This run uses the IHP SG13G2 PDK with a modified .lib file. The gates' delay, capacitance and power values were changed, so the results differ from those of the original IHP SG13G2. The other PDK files (.lef, .gds, wire RC) are unchanged.

### src/rtl/uart_rx_byte_if.sv
// uart_rx_byte_if: holding-register side of the 8N1 UART receiver.
// master = receiver (drives byte + status flags), slave = consumer (drives in_Ack).
// Signals: out_DataByte[7:0], out_fValid, in_Ack, out_fFrameErr, out_fOverrun, out_fBusy.
interface uart_rx_byte_if;
  logic [7:0] out_DataByte;
  logic       out_fValid;
  logic       in_Ack;
  logic       out_fFrameErr;
  logic       out_fOverrun;
  logic       out_fBusy;

  modport master (
    output out_DataByte,
    output out_fValid,
    output out_fFrameErr,
    output out_fOverrun,
    output out_fBusy,
    input  in_Ack
  );

  modport slave (
    input  out_DataByte,
    input  out_fValid,
    input  out_fFrameErr,
    input  out_fOverrun,
    input  out_fBusy,
    output in_Ack
  );
endinterface

### src/rtl/uart_rx_byte.sv
// uart_rx_byte: 8N1 UART receiver presenting each byte in a holding register.
// Latency: ~2 clk synchroniser + 9.5*KBAUD from start edge to out_fValid
//   (+1 clk when UART_RX_MAJORITY_EN is defined).
// Backpressure: none on the line; an unacknowledged byte is overwritten and
//   out_fOverrun is set until the next in_Ack.
// Ports: clk, rst_n (async active-low), in_Rx (async serial line, idle high),
//   rx_if (master modport): out_DataByte, out_fValid, in_Ack, out_fFrameErr,
//   out_fOverrun, out_fBusy.
// Option: UART_RX_MAJORITY_EN -> 2-of-3 vote around each bit centre.
module uart_rx_byte #(
  parameter logic [13:0] KBAUD = 14'd10416
) (
  input  logic           clk,
  input  logic           rst_n,
  input  logic           in_Rx,
  uart_rx_byte_if.master rx_if
);

  localparam logic [13:0] HALF    = KBAUD >> 1;
  localparam logic [13:0] BIT_END = KBAUD - 14'd1;
`ifdef UART_RX_MAJORITY_EN
  // Vote needs the cycle after the centre, so every decision moves +1 clk.
  localparam logic [13:0] START_PT = HALF;
`else
  localparam logic [13:0] START_PT = HALF - 14'd1;
`endif

  typedef enum logic [2:0] {
    S_IDLE,
    S_START,
    S_DATA,
    S_STOP,
    S_BREAK
  } state_e;

  state_e      state_q, state_d;
  logic        sync1_q, sync2_q, rx_prev_q;
  logic [13:0] cnt_q, cnt_d;
  logic [2:0]  idx_q, idx_d;
  logic [7:0]  shift_q, shift_d;
  logic [7:0]  data_q, data_d;
  logic        valid_q, valid_d;
  logic        ferr_q, ferr_d;
  logic        ovr_q, ovr_d;
  logic        rx_s;
  logic        samp;
  logic        ack_take;

  assign rx_s = sync2_q;

`ifdef UART_RX_MAJORITY_EN
  logic rx_prev2_q;

  always_ff @(posedge clk or negedge rst_n) begin
    if (!rst_n) begin
      rx_prev2_q <= 1'b1;
    end else begin
      rx_prev2_q <= rx_prev_q;
    end
  end

  // rx_s = centre+1, rx_prev_q = centre, rx_prev2_q = centre-1.
  assign samp = (rx_s & rx_prev_q) | (rx_s & rx_prev2_q) | (rx_prev_q & rx_prev2_q);
`else
  assign samp = rx_s;
`endif

  // Synchroniser and edge history are preset to the idle level so reset
  // release never looks like a start edge.
  always_ff @(posedge clk or negedge rst_n) begin
    if (!rst_n) begin
      sync1_q   <= 1'b1;
      sync2_q   <= 1'b1;
      rx_prev_q <= 1'b1;
      state_q   <= S_IDLE;
      cnt_q     <= '0;
      idx_q     <= '0;
      shift_q   <= '0;
      data_q    <= '0;
      valid_q   <= 1'b0;
      ferr_q    <= 1'b0;
      ovr_q     <= 1'b0;
    end else begin
      sync1_q   <= in_Rx;
      sync2_q   <= sync1_q;
      rx_prev_q <= rx_s;
      state_q   <= state_d;
      cnt_q     <= cnt_d;
      idx_q     <= idx_d;
      shift_q   <= shift_d;
      data_q    <= data_d;
      valid_q   <= valid_d;
      ferr_q    <= ferr_d;
      ovr_q     <= ovr_d;
    end
  end

  assign ack_take = rx_if.in_Ack & valid_q;

  always_comb begin
    state_d = state_q;
    cnt_d   = cnt_q;
    idx_d   = idx_q;
    shift_d = shift_q;
    data_d  = data_q;
    valid_d = valid_q;
    ferr_d  = 1'b0;
    ovr_d   = ovr_q;

    if (ack_take) begin
      valid_d = 1'b0;
      ovr_d   = 1'b0;
    end

    case (state_q)
      S_IDLE: begin
        if (rx_prev_q && !rx_s) begin
          state_d = S_START;
          cnt_d   = '0;
        end
      end

      S_START: begin
        if (cnt_q == START_PT) begin
          cnt_d = '0;
          if (samp) begin
            state_d = S_IDLE;
          end else begin
            state_d = S_DATA;
            idx_d   = '0;
          end
        end else begin
          cnt_d = cnt_q + 14'd1;
        end
      end

      S_DATA: begin
        if (cnt_q == BIT_END) begin
          cnt_d          = '0;
          shift_d[idx_q] = samp;
          if (idx_q == 3'd7) begin
            state_d = S_STOP;
          end else begin
            idx_d = idx_q + 3'd1;
          end
        end else begin
          cnt_d = cnt_q + 14'd1;
        end
      end

      S_STOP: begin
        if (cnt_q == BIT_END) begin
          cnt_d = '0;
          if (samp) begin
            // A simultaneous ack consumes the old byte, so no overrun then.
            data_d  = shift_q;
            valid_d = 1'b1;
            if (valid_q && !rx_if.in_Ack) begin
              ovr_d = 1'b1;
            end
            state_d = S_IDLE;
          end else begin
            ferr_d  = 1'b1;
            state_d = S_BREAK;
          end
        end else begin
          cnt_d = cnt_q + 14'd1;
        end
      end

      S_BREAK: begin
        if (rx_s) begin
          state_d = S_IDLE;
        end
      end

      default: begin
        state_d = S_IDLE;
      end
    endcase
  end

  assign rx_if.out_DataByte  = data_q;
  assign rx_if.out_fValid    = valid_q;
  assign rx_if.out_fFrameErr = ferr_q;
  assign rx_if.out_fOverrun  = ovr_q;
  assign rx_if.out_fBusy     = (state_q != S_IDLE);

endmodule

### src/flat_wrapper.sv
// flat-port wrapper written by rule: the top's interface ports become plain ports
module uart_rx_byte_flat 
#(
  parameter logic [13:0] KBAUD = 14'd10416
)
  (clk, rst_n, in_Rx, rx_if_out_DataByte, rx_if_out_fValid, rx_if_out_fFrameErr, rx_if_out_fOverrun, rx_if_out_fBusy, rx_if_in_Ack);
  uart_rx_byte_if rx_if_i ();
  input  logic clk;
  input  logic rst_n;
  input  logic in_Rx;
  output wire logic [$bits(rx_if_i.out_DataByte)-1:0] rx_if_out_DataByte;
  output wire logic [$bits(rx_if_i.out_fValid)-1:0] rx_if_out_fValid;
  output wire logic [$bits(rx_if_i.out_fFrameErr)-1:0] rx_if_out_fFrameErr;
  output wire logic [$bits(rx_if_i.out_fOverrun)-1:0] rx_if_out_fOverrun;
  output wire logic [$bits(rx_if_i.out_fBusy)-1:0] rx_if_out_fBusy;
  input wire logic [$bits(rx_if_i.in_Ack)-1:0] rx_if_in_Ack;
  assign rx_if_out_DataByte = rx_if_i.out_DataByte;
  assign rx_if_out_fValid = rx_if_i.out_fValid;
  assign rx_if_out_fFrameErr = rx_if_i.out_fFrameErr;
  assign rx_if_out_fOverrun = rx_if_i.out_fOverrun;
  assign rx_if_out_fBusy = rx_if_i.out_fBusy;
  assign rx_if_i.in_Ack = rx_if_in_Ack;
  uart_rx_byte #(.KBAUD(KBAUD)) u_core (.clk(clk), .rst_n(rst_n), .in_Rx(in_Rx), .rx_if(rx_if_i));
endmodule
### config.mk
export PLATFORM = ihp-sg13g2
export DESIGN_NAME = uart_rx_byte_flat
export DESIGN_NICKNAME = d
export VERILOG_FILES = /design/src/rtl/uart_rx_byte_if.sv /design/src/rtl/uart_rx_byte.sv /design/src/flat_wrapper.sv
export SDC_FILE = /design/constraint.sdc
export NUM_CORES = 1
export LEC_CHECK = 0
export BUFFER_PORTS_ARGS = -buffer_cell sg13g2_buf_4
export CORE_MARGIN = 24
export CORE_UTILIZATION = 59
export CTS_CLUSTER_SIZE = 8
export DETAILED_ROUTE_END_ITERATION = 7
export LIB_FILES = /design/modified/sg13g2_stdcell_typ_1p20V_25C.lib
export PLACE_DENSITY = 0.81
export SETUP_SLACK_MARGIN = 0.02
export SLEW_MARGIN = 20
export SYNTH_ARGS = -nofsm -noshare
export SYNTH_HDL_FRONTEND = slang
export SYNTH_SLANG_ARGS = --single-unit
### constraint.sdc
create_clock -name clk -period 2.3 [get_ports clk]
set_input_delay 0.69 -clock clk [delete_from_list [all_inputs] [get_ports clk]]
set_output_delay 0.69 -clock clk [all_outputs]
set_load 0.005 [all_outputs]
### ihp-sg13g2_excerpts/config.mk
# Some lines of ihp-sg13g2/config.mk
# The design's config.mk overrides what is set with ?=.
export DONT_USE_CELLS += \
sg13g2_lgcp_1 \
sg13g2_sighold \
sg13g2_slgcp_1 \
sg13g2_dfrbp_2
export CORE_MARGIN ?= 17.5
export PLACE_DENSITY ?= 0.65
export MIN_ROUTING_LAYER    ?= Metal2
export MAX_ROUTING_LAYER    ?= Metal5
### ihp-sg13g2_excerpts/tech.lef
# Some lines of ihp-sg13g2/lef/sg13g2_tech.lef
LAYER Metal2
  TYPE ROUTING ;
  DIRECTION VERTICAL ;
  PITCH 0.48 ;
  WIDTH 0.20 ;
END Metal2
LAYER Metal3
  TYPE ROUTING ;
  DIRECTION HORIZONTAL ;
  PITCH 0.42 ;
  WIDTH 0.20 ;
END Metal3
LAYER Metal4
  TYPE ROUTING ;
  DIRECTION VERTICAL ;
  PITCH 0.48 ;
  WIDTH 0.20 ;
END Metal4
LAYER Metal5
  TYPE ROUTING ;
  DIRECTION HORIZONTAL ;
  PITCH 0.42 ;
  WIDTH 0.20 ;
END Metal5
# Some lines of ihp-sg13g2/lef/sg13g2_stdcell.lef
SITE CoreSite
  CLASS CORE ;
  SIZE 0.48 BY 3.78 ;
END CoreSite
### ihp-sg13g2_excerpts/setRC.tcl
# Some lines of ihp-sg13g2/setRC.tcl
# kohm/um and pF/um, for estimates until the routed wires are extracted.
set_layer_rc -layer Metal2 -resistance 2.53519E-03 -capacitance 1.69121E-04
set_layer_rc -layer Metal3 -resistance 1.54329E-03 -capacitance 1.82832E-04
set_layer_rc -layer Metal4 -resistance 6.31424E-04 -capacitance 1.66454E-04
set_layer_rc -layer Metal5 -resistance 6.84051E-04 -capacitance 8.57431E-05
set_wire_rc -signal -resistance 2.07259E-03 -capacitance 1.73072E-04
set_wire_rc -clock -resistance 2.48603E-03 -capacitance 1.44812E-04
### ihp-sg13g2_excerpts/modified/cells.lib
/* Modified .lib (not the original IHP SG13G2 values) */
/* An excerpt, not the whole library; the values are the modified ones that the flow read. Cells:
   for some kinds of gate, the type with the most total area after synthesis (run 1). Some cells of
   the worst setup path after layout (run 1) are included. Delay tables are given for some arcs of
   that path, cut to the rows and columns near its slews and loads. Where several tables fit an
   arc's edges, the slowest sets its delay; tables that set no delay on this path are left out. The
   other tables are samples, cut to their first index points. Other cells, attributes and tables are
   omitted. */
/* /design/modified/sg13g2_stdcell_typ_1p20V_25C.lib (modified) */
library (sg13g2_stdcell_typ_1p20V_25C) {
  delay_model : table_lookup;
  capacitive_load_unit (1,pf);
  leakage_power_unit : "1pW";
  time_unit : "1ns";
  voltage_unit : "1V";
  nom_voltage : 1.2;
  power_lut_template (POWER_7x7ds1) {
    variable_1 : input_transition_time;
    variable_2 : total_output_net_capacitance;
  }
  lu_table_template (TIMING_DELAY_7x7ds1) {
    variable_1 : input_net_transition;
    variable_2 : total_output_net_capacitance;
  }
  power_lut_template (passive_POWER_7x1ds1) {
    variable_1 : input_transition_time;
  }
  cell (sg13g2_a21oi_1) {
    area : 9.072;
    cell_leakage_power : 111.043;
    pin (Y) {
      direction : "output";
      function : "!((A1*A2)+B1)";
      timing () {
        related_pin : "A1";
        timing_sense : negative_unate;
        timing_type : combinational;
        cell_rise (TIMING_DELAY_7x7ds1) {
          index_1 ("0.0186, 0.0966");
          index_2 ("0.001, 0.0234");
          values ( \
            "0.0605142, 0.230527", \
            "0.0937157, 0.272399" \
          );
        }
      }
    }
    pin (A1) {
      direction : "input";
      capacitance : 0.00244128;
    }
    pin (A2) {
      direction : "input";
      capacitance : 0.00247009;
    }
    pin (B1) {
      direction : "input";
      capacitance : 0.00233141;
    }
  }
  cell (sg13g2_and3_1) {
    area : 12.7008;
    cell_leakage_power : 102.663;
    pin (X) {
      direction : "output";
      function : "(A*B*C)";
      timing () {
        related_pin : "A";
        timing_sense : positive_unate;
        timing_type : combinational;
        cell_rise (TIMING_DELAY_7x7ds1) {
          index_1 ("0.0186, 0.0966, 0.174");
          index_2 ("0.001, 0.0234");
          values ( \
            "0.100688, 0.185369", \
            "0.136304, 0.221556", \
            "0.162231, 0.249202" \
          );
        }
      }
    }
    pin (A) {
      direction : "input";
      capacitance : 0.00220608;
    }
    pin (B) {
      direction : "input";
      capacitance : 0.00218754;
    }
    pin (C) {
      direction : "input";
      capacitance : 0.00219456;
    }
  }
  cell (sg13g2_buf_1) {
    area : 7.2576;
    cell_leakage_power : 104.801;
    pin (X) {
      direction : "output";
      function : "A";
      timing () {
        related_pin : "A";
        timing_sense : positive_unate;
        timing_type : combinational;
        cell_fall (TIMING_DELAY_7x7ds1) {
          index_1 ("0.0966, 0.174");
          index_2 ("0.0234, 0.039, 0.0648");
          values ( \
            "0.150664, 0.18771, 0.248597", \
            "0.173272, 0.210433, 0.271482" \
          );
        }
      }
    }
    pin (A) {
      direction : "input";
      capacitance : 0.00215022;
    }
  }
  cell (sg13g2_dfrbpq_1) {
    area : 48.9888;
    cell_leakage_power : 566.673;
    pin (Q) {
      direction : "output";
      function : "IQ";
      timing () {
        related_pin : "CLK";
        timing_sense : non_unate;
        timing_type : rising_edge;
        cell_rise (TIMING_DELAY_7x7ds1) {
          index_1 ("0.0186, 0.0966, 0.174");
          index_2 ("0.0234, 0.039");
          values ( \
            "0.276945, 0.33109", \
            "0.324627, 0.378918", \
            "0.356563, 0.410839" \
          );
        }
      }
    }
    pin (CLK) {
      direction : "input";
      capacitance : 0.00229883;
      internal_power () {
        rise_power (passive_POWER_7x1ds1) {
          index_1 ("0.0186, 0.0966, 0.174");
          values ( \
            "0.0140294, 0.0135388, 0.0135724" \
          );
        }
      }
    }
    pin (D) {
      direction : "input";
      capacitance : 0.00117828;
    }
    pin (RESET_B) {
      direction : "input";
      capacitance : 0.00422193;
    }
    ff (IQ,IQN) {
      clear : "RESET_B'";
      clocked_on : "CLK";
      next_state : "D";
    }
  }
  cell (sg13g2_inv_1) {
    area : 5.4432;
    cell_leakage_power : 54.1828;
    pin (Y) {
      direction : "output";
      function : "!(A)";
      timing () {
        related_pin : "A";
        timing_sense : negative_unate;
        timing_type : combinational;
        cell_rise (TIMING_DELAY_7x7ds1) {
          index_1 ("0.0186, 0.0966");
          index_2 ("0.001, 0.0234");
          values ( \
            "0.0185082, 0.0764072", \
            "0.0358501, 0.114641" \
          );
        }
      }
    }
    pin (A) {
      direction : "input";
      capacitance : 0.0031542;
    }
  }
  cell (sg13g2_mux2_1) {
    area : 18.144;
    cell_leakage_power : 189.681;
    pin (X) {
      direction : "output";
      function : "(!S*A0)+(S*A1)";
      timing () {
        related_pin : "A0";
        timing_sense : positive_unate;
        timing_type : combinational;
        cell_rise (TIMING_DELAY_7x7ds1) {
          index_1 ("0.0186, 0.0966");
          index_2 ("0.001, 0.0234");
          values ( \
            "0.114311, 0.216491", \
            "0.165695, 0.268357" \
          );
        }
      }
      internal_power () {
        related_pin : "S";
        rise_power (POWER_7x7ds1) {
          index_1 ("0.0186, 0.0966");
          index_2 ("0.001, 0.0234, 0.039");
          values ( \
            "0.0141598, 0.0147535, 0.0147964", \
            "0.0140173, 0.0145809, 0.014672" \
          );
        }
      }
    }
    pin (A0) {
      direction : "input";
      capacitance : 0.00266933;
    }
    pin (A1) {
      direction : "input";
      capacitance : 0.00276923;
    }
    pin (S) {
      direction : "input";
      capacitance : 0.0048483;
    }
  }
  cell (sg13g2_nand2_1) {
    area : 7.2576;
    cell_leakage_power : 65.8089;
    pin (Y) {
      direction : "output";
      function : "!(A*B)";
      timing () {
        related_pin : "B";
        timing_sense : negative_unate;
        timing_type : combinational;
        cell_fall (TIMING_DELAY_7x7ds1) {
          index_1 ("0.3294, 0.6408, 1.263");
          index_2 ("0.001, 0.0234, 0.039");
          values ( \
            "0.0895631, 0.240158, 0.313983", \
            "0.113223, 0.317476, 0.408415", \
            "0.146844, 0.431793, 0.551377" \
          );
        }
      }
    }
    pin (A) {
      direction : "input";
      capacitance : 0.00227988;
    }
    pin (B) {
      direction : "input";
      capacitance : 0.00235271;
    }
  }
  cell (sg13g2_nand4_1) {
    area : 10.8864;
    pin (Y) {
      direction : "output";
      function : "!(A*B*C*D)";
      timing () {
        related_pin : "B";
        timing_sense : negative_unate;
        timing_type : combinational;
        cell_fall (TIMING_DELAY_7x7ds1) {
          index_1 ("0.0966, 0.174, 0.3294");
          index_2 ("0.001, 0.0234, 0.039");
          values ( \
            "0.0941914, 0.272788, 0.392034", \
            "0.11207, 0.302247, 0.42237", \
            "0.137903, 0.355823, 0.48096" \
          );
        }
      }
    }
    pin (A) {
      direction : "input";
      capacitance : 0.00226811;
    }
    pin (B) {
      direction : "input";
      capacitance : 0.00237817;
    }
    pin (C) {
      direction : "input";
      capacitance : 0.00239297;
    }
    pin (D) {
      direction : "input";
      capacitance : 0.00236948;
    }
  }
  cell (sg13g2_nor2_1) {
    area : 7.2576;
    cell_leakage_power : 73.8019;
    pin (Y) {
      direction : "output";
      function : "!(A+B)";
      timing () {
        related_pin : "B";
        timing_sense : negative_unate;
        timing_type : combinational;
        cell_rise (TIMING_DELAY_7x7ds1) {
          index_1 ("0.0186, 0.0966, 0.174");
          index_2 ("0.001, 0.0234, 0.039");
          values ( \
            "0.0524567, 0.248468, 0.381806", \
            "0.0863111, 0.300718, 0.434204", \
            "0.104598, 0.349945, 0.485335" \
          );
        }
      }
    }
    pin (A) {
      direction : "input";
      capacitance : 0.00328393;
    }
    pin (B) {
      direction : "input";
      capacitance : 0.00315258;
    }
  }
  cell (sg13g2_nor4_1) {
    area : 10.8864;
    pin (Y) {
      direction : "output";
      function : "!(A+B+C+D)";
      timing () {
        related_pin : "A";
        timing_sense : negative_unate;
        timing_type : combinational;
        cell_rise (TIMING_DELAY_7x7ds1) {
          index_1 ("0.0186, 0.0966, 0.174");
          index_2 ("0.001, 0.0234");
          values ( \
            "0.171488, 0.566251", \
            "0.208918, 0.604836", \
            "0.233858, 0.633413" \
          );
        }
      }
    }
    pin (A) {
      direction : "input";
      capacitance : 0.00322569;
    }
    pin (B) {
      direction : "input";
      capacitance : 0.00324324;
    }
    pin (C) {
      direction : "input";
      capacitance : 0.00321012;
    }
    pin (D) {
      direction : "input";
      capacitance : 0.0030592;
    }
  }
  cell (sg13g2_o21ai_1) {
    area : 9.072;
    cell_leakage_power : 88.648;
    pin (Y) {
      direction : "output";
      function : "!((A1+A2)*B1)";
      timing () {
        related_pin : "A1";
        timing_sense : negative_unate;
        timing_type : combinational;
        cell_rise (TIMING_DELAY_7x7ds1) {
          index_1 ("0.0186, 0.0966, 0.174");
          index_2 ("0.001, 0.0234");
          values ( \
            "0.100931, 0.337677", \
            "0.143976, 0.386608", \
            "0.171965, 0.428485" \
          );
        }
      }
      internal_power () {
        related_pin : "B1";
        rise_power (POWER_7x7ds1) {
          index_1 ("0.0186, 0.0966");
          index_2 ("0.001, 0.0234, 0.039");
          values ( \
            "0.00222672, 0.00290197, 0.00289195", \
            "0.00202507, 0.00259164, 0.00264287" \
          );
        }
      }
    }
    pin (A1) {
      direction : "input";
      capacitance : 0.0028321;
    }
    pin (A2) {
      direction : "input";
      capacitance : 0.0028061;
    }
    pin (B1) {
      direction : "input";
      capacitance : 0.00269609;
    }
  }
  cell (sg13g2_or2_1) {
    area : 9.072;
    cell_leakage_power : 86.1713;
    pin (X) {
      direction : "output";
      function : "(A+B)";
      timing () {
        related_pin : "A";
        timing_sense : positive_unate;
        timing_type : combinational;
        cell_rise (TIMING_DELAY_7x7ds1) {
          index_1 ("0.0186, 0.0966");
          index_2 ("0.001, 0.0234, 0.039");
          values ( \
            "0.0636944, 0.138245, 0.187325", \
            "0.105689, 0.180832, 0.229971" \
          );
        }
      }
    }
    pin (A) {
      direction : "input";
      capacitance : 0.00222187;
    }
    pin (B) {
      direction : "input";
      capacitance : 0.00206741;
    }
  }
  cell (sg13g2_xnor2_1) {
    area : 14.5152;
    cell_leakage_power : 202.558;
    pin (Y) {
      direction : "output";
      function : "!(A^B)";
      timing () {
        related_pin : "B";
        timing_sense : positive_unate;
        timing_type : combinational;
        when : "A";
        cell_rise (TIMING_DELAY_7x7ds1) {
          index_1 ("0.0966, 0.174, 0.3294");
          index_2 ("0.001, 0.0234");
          values ( \
            "0.166549, 0.279979", \
            "0.201987, 0.316901", \
            "0.252043, 0.371101" \
          );
        }
      }
    }
    pin (A) {
      direction : "input";
      capacitance : 0.0062964;
    }
    pin (B) {
      direction : "input";
      capacitance : 0.00569891;
    }
  }
}
The following results are with the modified .lib, not the original.
; Cells and area after synthesis (run 1), for the excerpt's cell types
[synth_cells_by_type]
columns = lib_cell, n, area_um2
row1 = dfrbpq_1, 42, 2057.5
row2 = mux2_1, 16, 290.3
row3 = o21ai_1, 24, 217.7
row4 = nand2_1, 19, 137.9
row5 = nor2_1, 17, 123.4
row6 = a21oi_1, 11, 99.8
row7 = inv_1, 13, 70.8
row8 = xnor2_1, 4, 58.1
row9 = nand4_1, 5, 54.4
row10 = buf_1, 7, 50.8
row11 = and3_1, 3, 38.1
row12 = or2_1, 3, 27.2
row13 = nor4_1, 2, 21.8
row14 = other types (14), 45, 482.5
row15 = all cells, 211, 3730.3

; Slew, load and delay along the final worst setup path (run 1)
; Loads are pin plus wire capacitance. Wire resistance can move a delay away from a plain table lookup.
[layout_launch]
path_type = flip-flop to flip-flop
launch_clk_at_ns = 0.2321
[layout_arcs]
columns = lib_cell, arc, edges, input_wire_delay_ns, input_transition_ns, output_load_pF, cell_delay_ns, t_out_ns
row1 = dfrbpq_1, CLK -> Q, rise -> rise, 0.0000, 0.0423, 0.0264, 0.3015, 0.5336
row2 = nand4_1, B -> Y, rise -> fall, 0.0002, 0.1410, 0.0102, 0.1806, 0.7145
row3 = buf_1, A -> X, fall -> fall, 0.0001, 0.1516, 0.0262, 0.1732, 0.8878
row4 = nor4_1, A -> Y, fall -> rise, 0.0004, 0.0937, 0.0124, 0.4092, 1.2974
row5 = nand2_1, B -> Y, rise -> fall, 0.0002, 0.3830, 0.0111, 0.1656, 1.4632
row6 = nor2_1, B -> Y, fall -> rise, 0.0000, 0.1155, 0.0084, 0.1638, 1.6270
row7 = xnor2_1, B -> Y, rise -> rise, 0.0001, 0.1452, 0.0070, 0.2193, 1.8464
row8 = nor2_1, B -> Y, rise -> fall, 0.0001, 0.1698, 0.0051, 0.1064, 1.9529
[layout_path_end]
t_arrival_ns = 1.9529
required_time_ns = 2.3669
slack_ns = 0.4140

The following results are with the modified .lib, not the original.
==> results.ini, run 1 <==
[status]
status=finished, final reports clean

[drt]
firstDrtPassIters=4
viasPerCell=6.70
drc=0
routedWlPerCell_um=24.1
postRouteAntennaNets=0
vias=1647
routed_wl_um=5930
drt-initial-drc-count=111

[worst_hold_path]
worstHoldStart=u_core.sync1_q
hp-class=reg2reg
min_to=u_core.rx_s
min_path_cells=0

[logic_synthesis]
yosys-top-cells-area=dfrbpq_1 55%, mux2_1 7.8%, o21ai_1 5.8%
synth_common_cells=42 x dfrbpq_1, 24 x o21ai_1, 19 x nand2_1, 17 x nor2_1, 16 x mux2_1
yosys.area_share.xor_xnor_pct=1.95
synth_warnings=1
syn_avg_cell_area_um2=17.7
synth_top_area_share_pct=55.2
synthMuxAreaShare_pct=7.78
synth.most_common_cell=dfrbpq_1
syn_area_um2=3730
synth_comb_area_leader=simple AND/OR/NAND/NOR gates
postSynthRegisterBits=42
synth_cells=211
synth-compound-area-share_pct=11.0
synth_top_flop_cell=dfrbpq_1
yosys.area.top_type=dfrbpq_1
synth_cell_type_count=27
synth_simple_gate_area_share_pct=20.0
synth_seq_area_share_pct=55.2
syn_nets=215

[timing]
fin_ws_ns=0.414
slew-limit-headroom_pct=84.5
setup_viol=0
drv_slew=0
drv_fanout=0
rsz0062_at_grt=false
finalCriticalPeriod_ns=1.89
fin_skew_ns=0.00694
finalCritPeriodShare_pct=82.0
tns_ns=0
timing_hold_violations_final=0
clock.fmax_mhz=530
worst_pin_slew_ns=0.389

[placement]
post-dp-hpwl_um=4460
io_buffers=15
place.gp.congestion=0.495
place_ws_ns=0.448

[critical_path]
cp.arrival_ns=1.95
endpoint_kind=register
startpoint=u_core.cnt_q[1]
path_class=reg2reg
rrSetupSlack_ns=0.41
cp_max_fo=6
start_kind=register
r2r-start=u_core.cnt_q[1]
rr_worst_depth=7
crit_required_ns=2.37
reg2reg_to=u_core.cnt_q[13]

[die]
dieHeight_um=128
tap_cells=0
die_area_um2=16300
ios=16
rows=20
initial_core_util_pct=62.3
die_x_um=128
core_area_um2=5990

[grt]
grt_pass1_vias=1606
grt_util_metal4_pct=0
use_metal3_pct=8.14
use_metal2_pct=14.5
grt_max_degree=9
grt_use_total_pct=5.47
antenna_found_initial=0
grt_overflow=0
grt.busiest_layer=Metal2
grt_pass1_wl_um=9730

[clocking]
cts_max_level=3
cts_root_buffer=buf_4
cts_sinks=42
cts_tree=built
cts.repair.resized=0
cts.path.max_buffers=2
cts_setup_buffers=0
holdBufCountCts=0
clk_latency_ns=0.24
clk_pin_slew_worst_paths_ns=0.05
cts_inserted_buffers=9

[final_layout]
fillCellCount=284
drive_gt1_share_pct=13.4
syn2layout_area_growth_pct=11.4
final_nets=246
num_antenna_cells=0

[run]
maxCapViolCount=0

[power_and_ir_drop]
ir_drop_v=0.00492
p_leak_nw=173
power_density_nw_per_um2=473

## worst max-delay path: stages (launching register included)
cell and delay (ns):
dfrbpq_1 0.30, nand4_1 0.18, buf_1 0.17, nor4_1 0.41, nand2_1 0.17, nor2_1 0.16
xnor2_1 0.22, nor2_1 0.11
## registers in the layout (all words and copies together), names as in the netlist
name	count
u_core.sync1_q	1
u_core.shift_q	8
u_core.rx_if.out_fOverrun	1
u_core.rx_prev_q	1
u_core.rx_s	1
u_core.idx_q	3
u_core.cnt_q	14
u_core.rx_if.out_fValid	1
u_core.rx_if.out_DataByte	8
u_core.rx_if.out_fFrameErr	1
u_core.state_q	3
## routing by layer
| layer | wire (µm) | share of wire [%] |
|---|---|---|
| Metal2 | 3000 | 51 |
| Metal3 | 2590 | 44 |
| Metal4 | 334 | 5.6 |
| Metal5 | 0 | 0 |
## per-stage QoR
stage | instance area, µm² | total power [mW] | hold slack (ns) | std cells | util [%]
floorplan | 3730 | 1.53 | 0.230 | 211 | -
global placement | 3970 | 1.59 | 0.235 | 231 | 66.3
detailed placement | 3970 | 1.61 | 0.239 | 231 | 66.3
CTS | 4150 | 1.97 | 0.258 | 246 | 69.4
global route | 4150 | 2.03 | 0.272 | 246 | 69.4
finish | 4150 | 1.96 | 0.252 | 246 | 69.4
## how the worst max path moves through the flow
stage | to | slack [ns] | depth (start not counted)
detailed placement | u_core.rx_if.out_DataByte[4] | 0.45 | 6
global placement | u_core.cnt_q[13] | 0.53 | 7
finish | u_core.cnt_q[13] | 0.41 | 7
CTS | u_core.rx_if.out_DataByte[4] | 0.43 | 6
floorplan | u_core.shift_q[1] | 0.63 | 8
global route | u_core.shift_q[1] | 0.28 | 6
## cells by family after synthesis
logic type / Yosys count
AND/OR/NAND/NOR: 83
AO/OA/AOI/OAI: 43
flip-flops: 42
buffers and inverters: 22
multiplexers: 16
XOR/XNOR: 5
## final cells by class
| type | instances | area (µm²) | share of cell area, % |
|---|---|---|---|
| clock buffer | 15 | 185 | 4.45 |
| timing repair buffer | 29 | 319 | 7.69 |
| inverter | 13 | 70.8 | 1.70 |
| sequential | 42 | 2060 | 49.5 |
| multi-input combinational | 147 | 1520 | 36.6 |
## cells in the final DEF, fill, tap and decap left out
cell type	netlist	routed
or3_1	1	1
nor3_2	1	1
and3_1	3	3
nand4_1	5	5
a21o_1	4	4
buf_1	7	14
nor3_1	9	9
dfrbpq_1	42	42
mux2_1	16	16
or2_1	3	3
and4_1	2	2
nor2_2	1	1
o21ai_1	24	24
xor2_1	1	1
a22oi_1	4	4
buf_4	2	24
nor4_1	2	2
nand2b_1	2	2
nand3_1	12	12
buf_2	0	6
nand2_1	19	19
a21oi_1	11	11
and2_1	1	1
nor4_2	1	1
xnor2_1	4	4
inv_1	13	13
nor2_1	17	17
nor2b_1	4	4
## power by group
group          switching, mW  total (mW)  internal, mW
clock                  0.149       0.365         0.216
combinational          0.138       0.226        0.0887
sequential            0.0408        1.37          1.33
No activity file was read; power rests on OpenSTA's default activity.
==> run 2, diff against run 1 <==
==> constraint.sdc (replaced) <==
create_clock -name clk -period 1.9 [get_ports clk]
set_input_delay 0.57 -clock clk [delete_from_list [all_inputs] [get_ports clk]]
set_output_delay 0.57 -clock clk [all_outputs]
set_load 0.005 [all_outputs]
The following results are with the modified .lib, not the original.
==> results.ini, run 2 (same netlist as run 1, synthesis figures left out) <==
[timing]
clock.fmax_mhz=571
holdWs_ns=0.249
timing_hold_violations_final=0
drv_fanout=0
tns_ns=0
fin_ws_ns=0.149
finalCritPeriodShare_pct=92.2
rsz0062_at_grt=true
finalCriticalPeriod_ns=1.75
setup_viol=0
slew-limit-headroom_pct=85.5
drv_slew=0
fin_skew_ns=0.00688
worst_pin_slew_ns=0.363

[final_layout]
regMostFlops=u_core.cnt_q
fillCellCount=262
drive_gt1_share_pct=15.0
largest_reg_flops=14
num_antenna_cells=0
final_area_um2=4230
final_common_cell=dfrbpq_1
final_nets=254
syn2layout_area_growth_pct=13.5
layout_common_cells=41 x dfrbpq_1, 24 x o21ai_1, 24 x buf_4

[drt]
routed_wl_um=6190
viasPerCell=6.55
routedWlPerCell_um=24.4
postRouteAntennaNets=0
firstDrtPassIters=4
drc=0
vias=1663
drt-initial-drc-count=133

[clocking]
cts_root_buffer=buf_4
clk_pin_slew_worst_paths_ns=0.04
cts_inserted_buffers=9
cts_max_level=3
holdBufCountCts=0
cts_tree=built
cts_sinks=42
clk_latency_ns=0.24
cts.path.max_buffers=2

[critical_path]
crit_chain=nand4_1 > nor2_2 > and4_1 > nand4_1 > nor3_1 > mux2_1
startpoint=u_core.cnt_q[1]
crit_slowest_cell=mux2_1
endpoint_kind=register
start_kind=register
path_buf_inv=0
cp_max_fo=6
path_class=reg2reg
r2r-start=u_core.cnt_q[1]
crit_family=simple AND/OR/NAND/NOR gates
cp.arrival_ns=1.84
rrSetupSlack_ns=0.15
path_common_cell=nand4_1
crit_path_max_incr_delay_ns=0.30
crit_required_ns=1.99

[die]
die_x_um=128
tap_cells=0
rows=20
dieHeight_um=128
die_area_um2=16300
core_area_um2=5990
ios=16
initial_core_util_pct=62.3

[worst_hold_path]
worstHoldStart=u_core.sync1_q
hp-class=reg2reg

[run]
maxCapViolCount=0

[power_and_ir_drop]
power_density_nw_per_um2=567
ir_drop_v=0.00489
p_leak_nw=171

[grt]
grt_max_degree=9
antenna_found_initial=0
grt_use_total_pct=5.66
grt_pass1_vias=1656
grt_overflow=0
grt_pass1_wl_um=10200

[placement]
io_buffers=15
place.gp.congestion=0.491
post-dp-hpwl_um=4710
place_ws_ns=-0.0446
post_dp_cell_area_um2=4010

[status]
status=finished, final reports clean

==> run 2: changes by cell type in the layout (fill, tap and decap cells not counted) <==
cell      previous run  this run
dfrbpq_2             0         1
dfrbpq_1            42        41
nor4_2               1         2
nor2_2               1         2
buf_1               14        20
nor4_1               2         1
buf_2                6         8
nor2_1              17        16
==> run 2: where the power goes <==
group | switching [mW] | internal [mW] | total [mW]
registers | 0.0478 | 1.62 | 1.66
logic | 0.175 | 0.119 | 0.295
clock network | 0.179 | 0.261 | 0.440
total | 0.402 | 2.00 | 2.40
==> run 2: per-layer routing <==
metal	routed length (µm)	share of wire [%]	track usage, %	vias to the layer above
Metal4	247	4.0	0.0873	2
Metal2	3320	54	14.7	746
Metal1	-	-	-	853
Metal3	2620	42	8.58	62
Metal5	3	0.049	0	-
==> run 2: area by class of cell <==
cell class / instances / area, µm² / area share, %
Clock buffer: 15 / 185 / 4.37
Inverter: 13 / 70.8 / 1.67
Multi-Input combinational cell: 147 / 1540 / 36.3
Sequential cell: 42 / 2060 / 48.6
Timing Repair Buffer: 37 / 381 / 9.00
==> run 2: timing repair <==
item | in CTS | in global routing
gates resized for setup | 1 | 3
setup buffers | 0 | 3
setup endpoints to repair | 2 | 16
endpoints found under the hold margin | 0 | 0
pin swaps | 0 | 2
==> run 2: final timing paths <==
path	end	cells past startpoint
max in group asynchronous	u_core.rx_if.out_DataByte[1]	3
min in group asynchronous	u_core.cnt_q[0]	1
worst min-delay path	u_core.rx_s	0
worst min register to register	u_core.rx_s	0
worst max register to register	u_core.shift_q[5]	6
worst max-delay path	u_core.shift_q[5]	6
==> run 2: per-stage QoR <==
step	power (mW)	cells	util, %
floorplan	1.86	211	-
global placement	1.95	236	66.9
detailed placement	1.97	236	66.9
CTS	2.40	251	70.2
global route	2.48	254	70.7
finish	2.40	254	70.7
==> run 3, diff against run 2 <==
--- a/config.mk
+++ b/config.mk
@@ -6,12 +6,15 @@
 export NUM_CORES = 1
 export LEC_CHECK = 0
 export BUFFER_PORTS_ARGS = -buffer_cell sg13g2_buf_4
+export CELL_PAD_IN_SITES_DETAIL_PLACEMENT = 0
+export CELL_PAD_IN_SITES_GLOBAL_PLACEMENT = 1
 export CORE_MARGIN = 24
-export CORE_UTILIZATION = 59
+export CORE_UTILIZATION = 48
 export CTS_CLUSTER_SIZE = 8
 export DETAILED_ROUTE_END_ITERATION = 7
 export LIB_FILES = /design/modified/sg13g2_stdcell_typ_1p20V_25C.lib
-export PLACE_DENSITY = 0.81
+export PLACE_DENSITY_LB_ADDON = 0.1
+export RECOVER_POWER = 50
 export SETUP_SLACK_MARGIN = 0.02
 export SLEW_MARGIN = 20
 export SYNTH_ARGS = -nofsm -noshare
The following results are with the modified .lib, not the original.
==> results.ini, run 3 (same netlist as run 1, synthesis figures left out) <==
[power_and_ir_drop]
pwr-share-comb_pct=12.2
ir_drop_v=0.00467
pwr-share-clk_pct=18.6
power_density_nw_per_um2=565
switching_share_pct=16.9
p_leak_nw=276
p_sw_uw=404
seqPwrFrac_pct=69.3
internal_power_mw=1.99
power_mw=2.39

[worst_hold_path]
hp-class=reg2reg

[final_layout]
syn2layout_area_growth_pct=13.7
seq_area_um2=2060
final_common_cell=dfrbpq_1
multi_input_area_um2=1550
final_nets=253
num_antenna_cells=0
layout_common_cells=41 x dfrbpq_1, 24 x o21ai_1, 20 x buf_4, 20 x buf_1, 19 x nand2_1
drive_gt1_share_pct=13.8
largest_reg_flops=14
finalNonFillerCells=253
regMostFlops=u_core.cnt_q
fillCellCount=395

[timing]
timing_hold_violations_final=0
fin_skew_ns=0.00357
setup_viol=0
worst_pin_slew_ns=0.461
slew-limit-headroom_pct=81.6
finalCritPeriodShare_pct=90.7
drv_slew=0
rsz0062_at_grt=false
tns_ns=0
finalCriticalPeriod_ns=1.72
clock.fmax_mhz=580
drv_fanout=0

[grt]
grt_use_total_pct=5.01
grt_overflow=0
grt_max_degree=9
antenna_found_initial=0
grt_pass1_wl_um=10300
grt_pass1_vias=1714

[drt]
firstDrtPassIters=4
drc=0
wl_metal4_um=131
routed_wl_um=6280
postRouteAntennaNets=0
drt-initial-drc-count=137
routedWlPerCell_um=24.8
wl_metal3_um=3020
vias=1660
drt-metal2-wl_um=3130
viasPerCell=6.56

[clocking]
holdBufCountCts=0
cts_tree=built
cts.path.max_buffers=2
cts_sinks=42
cts_inserted_buffers=9
cts_root_buffer=buf_4
clk_pin_slew_worst_paths_ns=0.04
cts_max_level=3
clk_latency_ns=0.24

[die]
tap_cells=0
core_area_um2=7300
die_x_um=136
rows=22
ios=16
initial_core_util_pct=51.1
dieHeight_um=136
die_area_um2=18500

[critical_path]
path_class=reg2reg
crit_required_ns=1.99
cp.arrival_ns=1.81
cp_max_fo=8
start_kind=register
crit_path_max_incr_delay_ns=0.31
crit_chain=nor4_2 > and4_2 > nand4_1 > buf_4 > nor3_1 > mux2_1
path_buf_inv=1
crit_family=simple AND/OR/NAND/NOR gates
endpoint_kind=register
crit_slowest_cell=and4_2
rrSetupSlack_ns=0.18

[placement]
post-dp-hpwl_um=4830
place.gp.congestion=0.480
io_buffers=15
placedCellCount=235

[run]
maxCapViolCount=0

[status]
status=finished, final reports clean

-- run 3: repair_timing --
action	4_1_cts	5_1_grt
setup buffers	0	3
endpoints found under the setup margin	0	19
resized for setup	0	5
-- run 3: final timing paths --
check / from / to / cells past startpoint
worst min register to register: u_core.sync1_q / u_core.rx_s / 0
worst max-delay path: u_core.cnt_q[4] / u_core.shift_q[1] / 6
worst min-delay path: u_core.sync1_q / u_core.rx_s / 0
min in group asynchronous: rst_n / u_core.rx_if.out_DataByte[1] / 1
max in group asynchronous: rst_n / u_core.cnt_q[1] / 3
worst max register to register: u_core.cnt_q[4] / u_core.shift_q[1] / 6
-- run 3: worst register-to-register path: cells and delay by family, from the launching register on --
family / cells / stage delay (ns)
AND/OR/NAND/NOR: 4 / 0.87
flip-flops: 1 / 0.30
multiplexers: 1 / 0.29
buffers and inverters: 1 / 0.12
-- run 3: final cells by class --
class | count | area share, %
Clock buffer | 15 | 4.36
Inverter | 13 | 1.67
Multi-Input combinational cell | 147 | 36.6
Sequential cell | 42 | 48.6
Timing Repair Buffer | 36 | 8.77
-- run 3: stage by stage --
stage / instance area [µm²] / hold WS (ns) / util (%) / worst slack [ns]
after floorplan: 3730 / 0.230 / - / 0.230
after global placement: 4000 / 0.240 / 54.8 / 0.141
after detailed placement: 4000 / 0.240 / 54.8 / 0.0553
after CTS: 4190 / 0.255 / 57.3 / 0.0401
after global routing: 4240 / 0.259 / 58.0 / 0.0206
final: 4240 / 0.253 / 58.0 / 0.176
-- run 3: power groups by stage --
stage / Sequential (mW) / Combinational [mW] / Clock [mW]
3_5_place_dp: 1.68 / 0.288 / 0
2_1_floorplan: 1.67 / 0.189 / 0
3_3_place_gp: 1.67 / 0.277 / 0
6_report: 1.66 / 0.291 / 0.444
4_1_cts: 1.66 / 0.291 / 0.454
5_1_grt: 1.66 / 0.329 / 0.489
-- run 3: layer usage --
metal | part of all wire, % | up-vias | global-route usage (%)
Metal3 | 48 | 24 | 8.32
Metal2 | 50 | 786 | 12.1
Metal5 | 0 | - | 0
Metal1 | - | 850 | -
Metal4 | 2.1 | 0 | 0.0507
